===== src/rtl/ram_bist_ctrl_if.sv =====
// rtl/ram_bist_ctrl_if.sv - single-port RAM access bus between BIST controller and RAM
interface ram_bist_ctrl_if #(
    parameter int ADDR_WIDTH = 4,
    parameter int DATA_WIDTH = 8
);
    logic                  wr_enb;
    logic                  rd_enb;
    logic [ADDR_WIDTH-1:0] addr;
    logic [DATA_WIDTH-1:0] data_in;
    logic [DATA_WIDTH-1:0] data_out;

    modport master (
        output wr_enb,
        output rd_enb,
        output addr,
        output data_in,
        input  data_out
    );

    modport slave (
        input  wr_enb,
        input  rd_enb,
        input  addr,
        input  data_in,
        output data_out
    );
endinterface


===== src/rtl/ram_bist_ctrl.sv =====
// rtl/ram_bist_ctrl.sv - March C- built-in self-test controller for a single-port RAM
module ram_bist_ctrl #(
    parameter int ADDR_WIDTH = 4,
    parameter int DATA_WIDTH = 8,
    parameter int ERR_WIDTH  = 8
) (
    input  logic                  clk,
    input  logic                  rst,
    input  logic                  start,
    ram_bist_ctrl_if.master       ram,
    output logic                  busy,
    output logic                  done,
    output logic                  pass,
    output logic [ADDR_WIDTH-1:0] fail_addr,
    output logic [ERR_WIDTH-1:0]  err_count
);

    typedef enum logic [2:0] {
        S_IDLE,
        S_WR,
        S_RD,
        S_CMP,
        S_DONE
    } state_t;

    localparam logic [2:0] LAST_ELEM = 3'd5;

    state_t                state, state_nxt;
    logic [2:0]            elem, elem_nxt;
    logic [ADDR_WIDTH-1:0] addr_q, addr_nxt;
    logic [DATA_WIDTH-1:0] data_q, data_nxt;
    logic [ERR_WIDTH-1:0]  err_nxt;
    logic [ADDR_WIDTH-1:0] fail_nxt;
    logic                  pass_nxt;

    logic                  desc;
    logic                  last_addr;
    logic [2:0]            elem_inc;
    logic                  desc_inc;
    logic [DATA_WIDTH-1:0] exp_pat;
    logic [DATA_WIDTH-1:0] wr_pat_inc;
    logic                  mismatch;
    logic                  advance;

    // Elements 3 and 4 walk downwards; odd elements read P0 and write P1.
    assign desc       = (elem == 3'd3) || (elem == 3'd4);
    assign last_addr  = desc ? (addr_q == '0) : (addr_q == {ADDR_WIDTH{1'b1}});
    assign elem_inc   = elem + 3'd1;
    assign desc_inc   = (elem_inc == 3'd3) || (elem_inc == 3'd4);
    assign exp_pat    = elem[0] ? {DATA_WIDTH{1'b0}} : {DATA_WIDTH{1'b1}};
    assign wr_pat_inc = elem_inc[0] ? {DATA_WIDTH{1'b1}} : {DATA_WIDTH{1'b0}};
    assign mismatch   = (state == S_CMP) && (ram.data_out != exp_pat);

    always_ff @(posedge clk or negedge rst) begin
        if (!rst) begin
            state     <= S_IDLE;
            elem      <= '0;
            addr_q    <= '0;
            data_q    <= '0;
            err_count <= '0;
            fail_addr <= '0;
            pass      <= 1'b0;
        end else begin
            state     <= state_nxt;
            elem      <= elem_nxt;
            addr_q    <= addr_nxt;
            data_q    <= data_nxt;
            err_count <= err_nxt;
            fail_addr <= fail_nxt;
            pass      <= pass_nxt;
        end
    end

    always_comb begin
        state_nxt = state;
        elem_nxt  = elem;
        addr_nxt  = addr_q;
        data_nxt  = data_q;
        err_nxt   = err_count;
        fail_nxt  = fail_addr;
        pass_nxt  = pass;
        advance   = 1'b0;

        case (state)
            S_IDLE: begin
                if (start) begin
                    state_nxt = S_WR;
                    elem_nxt  = '0;
                    addr_nxt  = '0;
                    data_nxt  = '0;
                    err_nxt   = '0;
                    fail_nxt  = '0;
                    pass_nxt  = 1'b0;
                end
            end
            S_WR: advance = 1'b1;
            S_RD: state_nxt = S_CMP;
            S_CMP: begin
                // An empty counter means this is the first miscompare of the run.
                if (mismatch) begin
                    if (err_count == '0) begin
                        fail_nxt = addr_q;
                    end
                    if (!(&err_count)) begin
                        err_nxt = err_count + ERR_WIDTH'(1);
                    end
                end
                if (elem == LAST_ELEM) begin
                    advance = 1'b1;
                end else begin
                    state_nxt = S_WR;
                end
            end
            S_DONE: state_nxt = S_IDLE;
            default: state_nxt = S_IDLE;
        endcase

        if (advance) begin
            if (!last_addr) begin
                addr_nxt  = desc ? (addr_q - ADDR_WIDTH'(1)) : (addr_q + ADDR_WIDTH'(1));
                state_nxt = (elem == 3'd0) ? S_WR : S_RD;
            end else if (elem == LAST_ELEM) begin
                state_nxt = S_DONE;
                pass_nxt  = (err_nxt == '0);
            end else begin
                elem_nxt  = elem_inc;
                addr_nxt  = desc_inc ? {ADDR_WIDTH{1'b1}} : {ADDR_WIDTH{1'b0}};
                data_nxt  = wr_pat_inc;
                state_nxt = S_RD;
            end
        end
    end

    assign ram.wr_enb  = (state == S_WR);
    assign ram.rd_enb  = (state == S_RD);
    assign ram.addr    = addr_q;
    assign ram.data_in = data_q;
    assign busy        = (state == S_WR) || (state == S_RD) || (state == S_CMP);
    assign done        = (state == S_DONE);

endmodule


===== src/flat_wrapper.sv =====
// flat-port wrapper written by rule: the top's interface ports become plain ports
module ram_bist_ctrl_flat 
#(
    parameter int ADDR_WIDTH = 4,
    parameter int DATA_WIDTH = 8,
    parameter int ERR_WIDTH  = 8
)
  (clk, rst, start, busy, done, pass, fail_addr, err_count, ram_wr_enb, ram_rd_enb, ram_addr, ram_data_in, ram_data_out);
  ram_bist_ctrl_if #(.ADDR_WIDTH(ADDR_WIDTH), .DATA_WIDTH(DATA_WIDTH)) ram_i ();
  input  logic clk;
  input  logic rst;
  input  logic start;
  output logic busy;
  output logic done;
  output logic pass;
  output logic [ADDR_WIDTH-1:0] fail_addr;
  output logic [ERR_WIDTH-1:0] err_count;
  output wire logic [$bits(ram_i.wr_enb)-1:0] ram_wr_enb;
  output wire logic [$bits(ram_i.rd_enb)-1:0] ram_rd_enb;
  output wire logic [$bits(ram_i.addr)-1:0] ram_addr;
  output wire logic [$bits(ram_i.data_in)-1:0] ram_data_in;
  input wire logic [$bits(ram_i.data_out)-1:0] ram_data_out;
  assign ram_wr_enb = ram_i.wr_enb;
  assign ram_rd_enb = ram_i.rd_enb;
  assign ram_addr = ram_i.addr;
  assign ram_data_in = ram_i.data_in;
  assign ram_i.data_out = ram_data_out;
  ram_bist_ctrl #(.ADDR_WIDTH(ADDR_WIDTH), .DATA_WIDTH(DATA_WIDTH), .ERR_WIDTH(ERR_WIDTH)) u_core (.clk(clk), .rst(rst), .start(start), .ram(ram_i), .busy(busy), .done(done), .pass(pass), .fail_addr(fail_addr), .err_count(err_count));
endmodule

===== config.mk =====
export PLATFORM = ihp-sg13g2
export DESIGN_NAME = ram_bist_ctrl_flat
export DESIGN_NICKNAME = d
export VERILOG_FILES = /design/src/rtl/ram_bist_ctrl_if.sv /design/src/rtl/ram_bist_ctrl.sv /design/src/flat_wrapper.sv
export SDC_FILE = /design/constraint.sdc
export NUM_CORES = 1
export LEC_CHECK = 0
export ABC_AREA = 1
export BUFFER_PORTS_ARGS = -buffer_cell sg13g2_buf_4
export CAP_MARGIN = 10
export CORE_AREA = 18 18 100 103
export DETAILED_ROUTE_END_ITERATION = 16
export DIE_AREA = 0 0 118 121
export PLACE_DENSITY = 0.81
export SKIP_CTS_REPAIR_TIMING = 1
export SLEW_MARGIN = 10
export SYNTH_ARGS = -nofsm -noshare
export SYNTH_HDL_FRONTEND = slang
export SYNTH_SLANG_ARGS = --single-unit

===== constraint.sdc =====
create_clock -name clk -period 1.1 [get_ports clk]
set_input_delay 0.11 -clock clk [delete_from_list [all_inputs] [get_ports clk]]
set_output_delay 0.11 -clock clk [all_outputs]
set_load 0.02 [all_outputs]

Word-level counts from Yosys, hierarchy flattened. Cells that the tools add are included.

Logic and storage cells: 84. Bits in registers: 31. Output and inout bits: 29.

Reduce and logical (&&, ||, !) cells: 14. Multiplexer cells: 42. Equality and inequality tests: 17. Add/subtract/negate cells: 4.

Operator list (count): $mux 8 (10); $mux 4 (10); $mux 3 (10); $logic_not 8->1 (2); $pmux 8 s2 (1); $eq 3x2->1 const B (4); $eq 3x3->1 const B (4); $pmux 3 s4 (1); $add 8x1->8 const B (1); $ne 8x8->1 (1); $pmux 4 s2 (1); $reduce_and 8->1 (1); $mux 1 (7); $logic_not 3->1 (2); $ne 3x2->1 const B (2); $add 4x1->4 const B (1); $eq 4x4->1 const B (1); $logic_not 4->1 (1); $logic_or 1x1->1 (4); $ne 2x1->1 const B (2); $ne 2x2->1 const B (2); $reduce_and 4->1 (1); $sub 4x1->4 const B (1); $add 3x1->3 const B (1); other kinds (6) (6).

Longest topological paths before layout. Gate-level depths: netlist (run 1).

Depth after elaboration: 9. Gate-level depth with buffers: 15. Mapped depth without buffers: 15.

Least setup slack after synthesis (run 1). Ideal clock, no wire load.

Kind: register to register. Start: reg u_core.elem[1]. End: reg u_core.pass. Data required time: 982 ps. Period minus slack after synthesis: 1211 ps. Data arrival time: 1093 ps. Slack: -111 ps. Cell stages (with the launch flop): 14. Library setup time: 118 ps. Cell sequence: dfrbpq_1 -> inv_1 -> nand3_1 -> nand2_2 -> nor2_1 -> nand2_1 -> nand2_2 -> nand3_1 -> nor2_1 -> nor2b_1 -> nand3_1 -> nor2_1 -> nand3_1 -> nand2_1.

Longest elaborated chain between the ends: 5. Elaborated cells on any way between the ends: 10.

Ends and longest elaborated chain: from (decl) (RTL line ram_bist_ctrl.sv:29) `logic [2:0] elem, elem_nxt;`; from (signal assigned) (RTL line ram_bist_ctrl.sv:65) `elem <= elem_nxt;`; $eq 3x2->1 or $eq 3x3->1 (tied branches) (RTL line ram_bist_ctrl.sv:46) `assign desc = (elem == 3'd3) || (elem == 3'd4);`; $logic_or 1x1->1 (RTL line ram_bist_ctrl.sv:46); $mux 1 (RTL line ram_bist_ctrl.sv:47) `assign last_addr = desc ? (addr_q == '0) : (addr_q == {ADDR_WIDTH{1'b1}});`; $mux 1 (RTL line ram_bist_ctrl.sv:119) `if (!last_addr) begin`; $mux 1 * (RTL line ram_bist_ctrl.sv:118) `if (advance) begin`; via u_core.pass_nxt (RTL line ram_bist_ctrl.sv:34) `logic pass_nxt;`; to (signal assigned) (RTL line ram_bist_ctrl.sv:70) `pass <= pass_nxt;`; to (decl) (RTL line ram_bist_ctrl.sv:13) `output logic pass,`.

Mark *: on every way through the listed nets, which the timed path passes. The rest lies on a longest branch. A chain may end at the register's enable or synchronous reset.

Final worst setup path (run 1).
Start: reg u_core.elem[0]. End: reg u_core.pass.

Longest elaborated chain between the ends: 9. Elaborated cells on any way between the ends: 16.

Ends and longest elaborated chain: $mux 8 (RTL line ram_bist_ctrl.sv:50) `assign exp_pat = elem[0] ? {DATA_WIDTH{1'b0}} : {DATA_WIDTH{1'b1}};`; $ne 8x8->1 (RTL line ram_bist_ctrl.sv:52) `assign mismatch = (state == S_CMP) && (ram.data_out != exp_pat);`; $logic_and 1x1->1 (RTL line ram_bist_ctrl.sv:52); $mux 8 (RTL line ram_bist_ctrl.sv:100) `if (mismatch) begin`; $pmux 8 s2 (RTL line ram_bist_ctrl.sv:84) `case (state)`; $logic_not 8->1 (RTL line ram_bist_ctrl.sv:124) `pass_nxt = (err_nxt == '0);`; $mux 1 (RTL line ram_bist_ctrl.sv:122) `end else if (elem == LAST_ELEM) begin`; $mux 1 (RTL line ram_bist_ctrl.sv:119); $mux 1 * (RTL line ram_bist_ctrl.sv:118); via u_core.pass_nxt (RTL line ram_bist_ctrl.sv:34).

Marks and branches as above.

==> metrics.yaml, run 1 <==
status:
  status: "finished with violations"
  failed_checks: "setup timing"
place:
  hpwl_um: 5650
  place.gp.congestion: 0.482
  io_buf_count: 39
grt:
  antenna_found_initial: 0
  number_of_global_route_vias_before_repair: 1891
  track_usage_pct: 7.23
  gr-max-usage-layer: "Metal2"
  grt_use_metal3_pct: 10.0
  grt.overflow.total: 0
  grt_start_max_net_pins: 9
  grt_pass1_wl_um: 11400
  use_metal4_pct: 0.138
  use_metal2_pct: 20.3
pwr:
  report.power.total_mw: 5.55
  power_leakage_nw: 158
  ir_drop_v: 0.0208
  power.density_nw_per_um2: 1140
finish:
  area.growth.synth_to_final_pct: 48.9
  mostFrequentLayoutCell: "sg13g2_buf_1"
  most_frequent_cells_in_the_layout: "sg13g2_buf_1, sg13g2_buf_4, sg13g2_nand2_1"
  drive_above_1_share_pct: 30.7
  num-fill-cells: 321
  antennaDiodeCount: 0
  final_nets: 397
synthesis:
  ys_types: 26
  number_of_synthesized_register_bits: 31
  synth.net_count: 256
  synth.yosys.warnings: 1
  post_synth.cell_area_avg_um2: 13.3
  post_synth_instance_area_um2: 3260
  yosysSeqAreaShare_pct: 46.5
  post_synth_inst_count: 245
critical_path:
  worst_ep_arrival_time_ps: 1440
  rr_startpoint: "u_core.elem[0]$_DFF_PN0_"
  r2r.worst_path.cells: 11
  worstPathMaxFanout: 4
  r2r_path_end: "u_core.pass$_DFF_PN0_"
  setup.worst_path.start_class: "flip-flop"
  crit_required_ps: 1200
  timing_worst_setup_path_type: "flip-flop to flip-flop"
  reg2reg_setup_slack_ps: -240
  worst_setup_path_end_kind: "flip-flop"
clock_tree:
  clock_sinks: 31
  tritoncts_clock_tree: "built"
  cts.reportedPaths.clkPinSlew_ps: 40
  ctsHtreeMaxLevel: 3
  numCtsBuffers: 9
  worst_skew_pair.late_latency_ps: 220
  clock_tree.buffer_depth: 2
  cts-root-buf: "sg13g2_buf_4"
die:
  ios: 40
  tap_cells: 0
  die_w_um: 118
  start_util_pct: 48.1
  core_area_um2: 6790
  design.die.area_um2: 14300
  die_h_um: 121
  fp-row-count: 22
detailed_routing:
  remaining_drc_errors: 0
  wl_metal2_um: 4310
  detail_route.wirelength_um: 7780
  wire_per_inst_um: 20.1
  vias: 2058
  detail_route.first_pass.iterations: 4
  route.metal4.wl_um: 502
  dr.first_iter.drc_count: 131
  metal3RoutedLength_um: 2970
  antenna_left: 0
  vias_per_cell: 5.32
timing:
  worst_slew_margin_rel_pct: 91.5
  finalCriticalPeriod_ps: 1340
  finalHoldViolCount: 0
  worst_slack_ps: -239
  finalMaxSlewViolations: 0
  holdWs_ps: 103
  rsz_0062_raised_after_global_routing: "yes"
  tightest_slew_ps: 214
  min_period_over_period_pct: 122
  final_setup_skew_ps: 7.70
  final_setup_violations: 24
  max_fanout_violation_count: 0
  clock.fmax_mhz: 747
flow_run:
  maxCapViolCount: 0
worst_hold_path:
  hold_class: "input pin to asynchronous set/reset pin"
==> power breakdown <==
part	switching, mW	internal, mW
Combinational	1.50	1.21
Clock	0.272	0.322
Sequential	0.153	2.09
==> cell type report <==
class                           count  area [um2]  share of cell area [%]
Clock buffer                       11         145                    2.99
Timing Repair Buffer              134        1330                    27.4
Sequential cell                    31        1530                    31.4
Multi-Input combinational cell    167        1590                    32.8
Inverter                           43         254                    5.23
Clock inverter                      1        5.44                   0.112
==> metal layers <==
metal | vias up | share of wire (%)
Metal2 | 892 | 55
Metal1 | 1094 | -
Metal3 | 72 | 38
Metal4 | 0 | 6.5
Metal5 | - | 0
==> worst max-delay path by stage <==
stage	from	endpoint	slack, ps	cells past startpoint
after floorplan	u_core.state[2]$_DFFE_PN0P_	u_core.pass$_DFF_PN0_	-100	13
after global placement	u_core.err_count[2]$_DFF_PN0_	u_core.pass$_DFF_PN0_	-160	10
after detailed placement	u_core.err_count[3]$_DFF_PN0_	u_core.pass$_DFF_PN0_	-210	11
after CTS	u_core.err_count[2]$_DFF_PN0_	u_core.pass$_DFF_PN0_	-220	11
after global routing	u_core.elem[2]$_DFF_PN0_	u_core.pass$_DFF_PN0_	-330	12
final	u_core.elem[0]$_DFF_PN0_	u_core.pass$_DFF_PN0_	-240	11
==> worst max-delay path: stages, from the launching register on <==
cell             delay, ps
sg13g2_dfrbpq_2        220
sg13g2_nand3_1         130
sg13g2_nand2_2         100
sg13g2_nand3_1         110
sg13g2_nand2_2          90
sg13g2_nand3_1         120
sg13g2_nor2_1           80
sg13g2_nor2b_2         110
sg13g2_nand3_1          70
sg13g2_nor2_1           70
sg13g2_nand3_1          80
sg13g2_nand2_1          40
==> registers in the layout (all words and copies together), names as in the netlist <==
| name | cells |
|---|---|
| u_core.fail_addr | 4 |
| u_core.elem | 3 |
| u_core.ram.addr | 4 |
| u_core.ram.data_in | 8 |
| u_core.err_count | 8 |
| u_core.pass | 1 |
| u_core.state | 3 |
==> cells in the mapped netlist, drive strengths merged <==
cell type,number,area (um2)
nand2b,9,87.1
nand3,25,227
nand2,64,483
and3,1,12.7
nand4,3,32.7
dfrbpq,31,1520
inv,43,243
nor2,17,131
nor3,7,63.5
a21oi,9,87.1
buf,4,63.5
o21ai,20,181
nor2b,3,30.8
nor4,3,32.7
a21o,1,12.7
a22oi,4,43.4
xnor2,1,14.5
==> through the flow <==
stage	utilization (%)	worst slack [ps]	instances	setup TNS (ps)	instance area [um2]
finish	71.6	-239	387	-2870	4860
global route	71.6	-327	387	-5320	4860
CTS	66.4	-224	366	-2980	4500
detailed placement	64.1	-206	354	-2540	4350
global placement	64.1	-158	354	-1530	4350
floorplan	-	-97.0	245	-404	3290
==> cells by family after synthesis <==
kind of cell | Yosys count | share of synthesized area [%]
compound gates | 34 | 9.95
simple gates | 132 | 33.7
xor+xnor | 1 | 0.445
flops | 31 | 46.5
buf+inv | 47 | 9.39
Note: power is estimated with default switching activity, not from simulation.
==> run 2: changes to the inputs <==
ABC_AREA = unset   (was 1)
CORE_AREA = 18 18 99 102   (was 18 18 100 103)
DIE_AREA = 0 0 117 120   (was 0 0 118 121)
PLACE_DENSITY = 0.8   (was 0.81)
SLEW_MARGIN = unset   (was 10)
==> run 2 against run 1 <==
  * The run still ends with setup timing unresolved
  * Final cell count down 20%
  * Maximum frequency up 2.9%
  * Combinational power down 83%
  * Register-to-register slack better by 40 ps
  * Design area down 9.7%
==> metrics.yaml, run 2 <==
grt:
  grt_pass1_wl_um: 10800  # -5.3%
  number_of_global_route_vias_before_repair: 1744  # -7.8%
  track_usage_pct: 7.00  # -0.23 points
  grt.overflow.total: 0  # unchanged
  antenna_found_initial: 0  # unchanged
  grt_start_max_net_pins: 9  # unchanged
synthesis:
  netlist_top_cells_area: "sg13g2_dfrbpq_1, sg13g2_nand2_1, sg13g2_a21o_1, sg13g2_o21ai_1, sg13g2_nor2_1"
  post_synth_instance_area_um2: 3110  # -4.8%
  ys_types: 33  # +27%
  yosysSeqAreaShare_pct: 48.9  # +2.3 points
  synthMostInstantiatedCell: "sg13g2_dfrbpq_1"
  synth.yosys.warnings: 1  # unchanged
  post-synth-top-area-cell: "sg13g2_dfrbpq_1"
  top_cells_by_instance_count_after_synthesis: "sg13g2_dfrbpq_1, sg13g2_nand2_1, sg13g2_nor2_1"
  dominantRegCellSynth: "sg13g2_dfrbpq_1"
  post_synth.cell_area_avg_um2: 15.9  # +20%
  number_of_synthesized_register_bits: 31  # unchanged
  post_synth_inst_count: 195  # -20%
  synth.net_count: 206  # -20%
  synth_top_cell_area_share_pct: 48.9  # +2.3 points
place:
  io_buf_count: 39  # unchanged
  hpwl_um: 5370  # -5.0%
  place.gp.congestion: 0.505  # +4.7%
timing:
  final_setup_violations: 29  # +21%
  worst_slack_ps: -201  # +38.2 ps
  max_fanout_violation_count: 0  # unchanged
  holdWs_ps: 83.7  # -19.5 ps
  finalHoldViolCount: 0  # unchanged
  finalMaxSlewViolations: 0  # unchanged
  clock.fmax_mhz: 769  # +2.9%
  rsz_0062_raised_after_global_routing: "yes"
  finalCriticalPeriod_ps: 1300  # -38.2 ps
  min_period_over_period_pct: 118  # -3.5 points
  worst_slew_margin_rel_pct: 92.3  # +0.80 points
  tightest_slew_ps: 194  # -20.1 ps
  final_setup_skew_ps: 6.77  # -0.932 ps
clock_tree:
  ctsHtreeMaxLevel: 3  # unchanged
  cts-root-buf: "sg13g2_buf_4"
  worst_skew_pair.late_latency_ps: 220  # about the same
  clock_sinks: 31  # unchanged
  cts.reportedPaths.clkPinSlew_ps: 40  # about the same
  tritoncts_clock_tree: "built"
  numCtsBuffers: 9  # unchanged
  clock_tree.buffer_depth: 2  # unchanged
finish:
  area.growth.synth_to_final_pct: 41.2
  antennaDiodeCount: 0  # unchanged
  drive_above_1_share_pct: 27.8  # -2.9 points
  final_nets: 316  # -20%
  num-fill-cells: 318  # -0.93%
  mostFrequentLayoutCell: "sg13g2_buf_1"
  most_frequent_cells_in_the_layout: "sg13g2_buf_1, sg13g2_buf_4, sg13g2_dfrbpq_1"
detailed_routing:
  detail_route.first_pass.iterations: 4  # unchanged
  remaining_drc_errors: 0  # unchanged
  dr.first_iter.drc_count: 88  # -33%
  wire_per_inst_um: 21.8  # +8.6%
  detail_route.wirelength_um: 6750  # -13%
  vias: 1778  # -14%
  antenna_left: 0  # unchanged
  vias_per_cell: 5.75  # +8.2%
die:
  design.die.area_um2: 14000  # -1.7%
  die_w_um: 117  # -0.85%
  fp-row-count: 21  # -4.5%
  core_area_um2: 6400  # -5.7%
  ios: 40  # unchanged
  die_h_um: 120  # -0.83%
  tap_cells: 0  # unchanged
  start_util_pct: 48.6  # +0.45 points
flow_run:
  maxCapViolCount: 0  # unchanged
status:
  failed_checks: "setup timing"
  status: "finished with violations"
critical_path:
  timing_worst_setup_path_type: "flip-flop to flip-flop"
  worstPathMaxFanout: 8  # +4
  crit_required_ps: 1200  # about the same
  worst_ep_arrival_time_ps: 1400  # -40 ps
  r2r.worst_path.cells: 8  # -3
  setup.worst_path.start_class: "flip-flop"
  worst_setup_path_end_kind: "flip-flop"
pwr:
  power_leakage_nw: 157  # -0.49%
  power.density_nw_per_um2: 629  # -45%
  report.power.total_mw: 2.76  # -50%
  ir_drop_v: 0.0149  # -28%
worst_hold_path:
  hold_path_depth: 3
  hold_class: "input pin to flip-flop"
-- run 2: metal layers --
metal / track usage [%] / routed length, um
Metal4: 0.174 / 256
Metal2: 18.8 / 3650
Metal5: 0 / 0
Metal3: 10.3 / 2840
-- run 2: cells by family (layout without fill, tap and decap cells) --
logic type | count (synthesis) | count (layout) | share of synthesized area (%)
buffers and inverters | 11 | 125 | 2.80
flip-flops | 31 | 31 | 48.9
AND/OR/NAND/NOR | 106 | 106 | 31.8
AO/OA/AOI/OAI | 45 | 45 | 15.5
multiplexers | 1 | 1 | 0.584
XOR/XNOR | 1 | 1 | 0.467
-- run 2: worst paths after layout --
path / startpoint / end / slack (ps)
max reg2reg: u_core.elem[2]$_DFF_PN0_ / u_core.ram.data_in[0]$_DFF_PN0_ / -200
min in group asynchronous: rst / u_core.ram.data_in[1]$_DFF_PN0_ / 90
max in group asynchronous: rst / u_core.elem[1]$_DFF_PN0_ / 750
max: u_core.elem[2]$_DFF_PN0_ / u_core.ram.data_in[0]$_DFF_PN0_ / -200
min: start / u_core.state[0]$_DFFE_PN0P_ / 80
min reg2reg: u_core.fail_addr[2]$_DFFE_PN0P_ / u_core.fail_addr[2]$_DFFE_PN0P_ / 290
-- run 2: layout make-up --
type	instances	area, um2	area share [%]
flip-flops and latches	31	1530	34.8
repair buffers	104	1100	25.0
multi-input cells	153	1560	35.6
clock inverters	1	5.44	0.124
inverters	6	34.5	0.785
clock buffers	14	167	3.80
-- run 2: critical path: stages, from the launching register on --
cell	delay, ps
sg13g2_dfrbpq_2	200
sg13g2_nor2b_2	110
sg13g2_a22oi_1	70
sg13g2_buf_1	90
sg13g2_or4_2	230
sg13g2_a21oi_2	110
sg13g2_nor2b_2	190
sg13g2_buf_8	120
sg13g2_a21o_1	80
-- run 2: report_power, final --
part	switching, mW	internal, mW	total [mW]
logic	0.252	0.219	0.472
registers	0.0576	1.60	1.65
clock network	0.282	0.352	0.634
-- run 2: metrics by stage --
step | instance area [um2] | util (%) | setup TNS [ps] | setup slack, ps | cells
5_1_grt | 4390 | 68.6 | -6270 | -287 | 309
2_1_floorplan | 3170 | - | -2820 | -240 | 195
4_1_cts | 4290 | 67.1 | -3830 | -208 | 304
3_5_place_dp | 4120 | 64.4 | -3210 | -193 | 289
6_report | 4390 | 68.6 | -3620 | -201 | 309
3_3_place_gp | 4120 | 64.4 | -2560 | -176 | 289
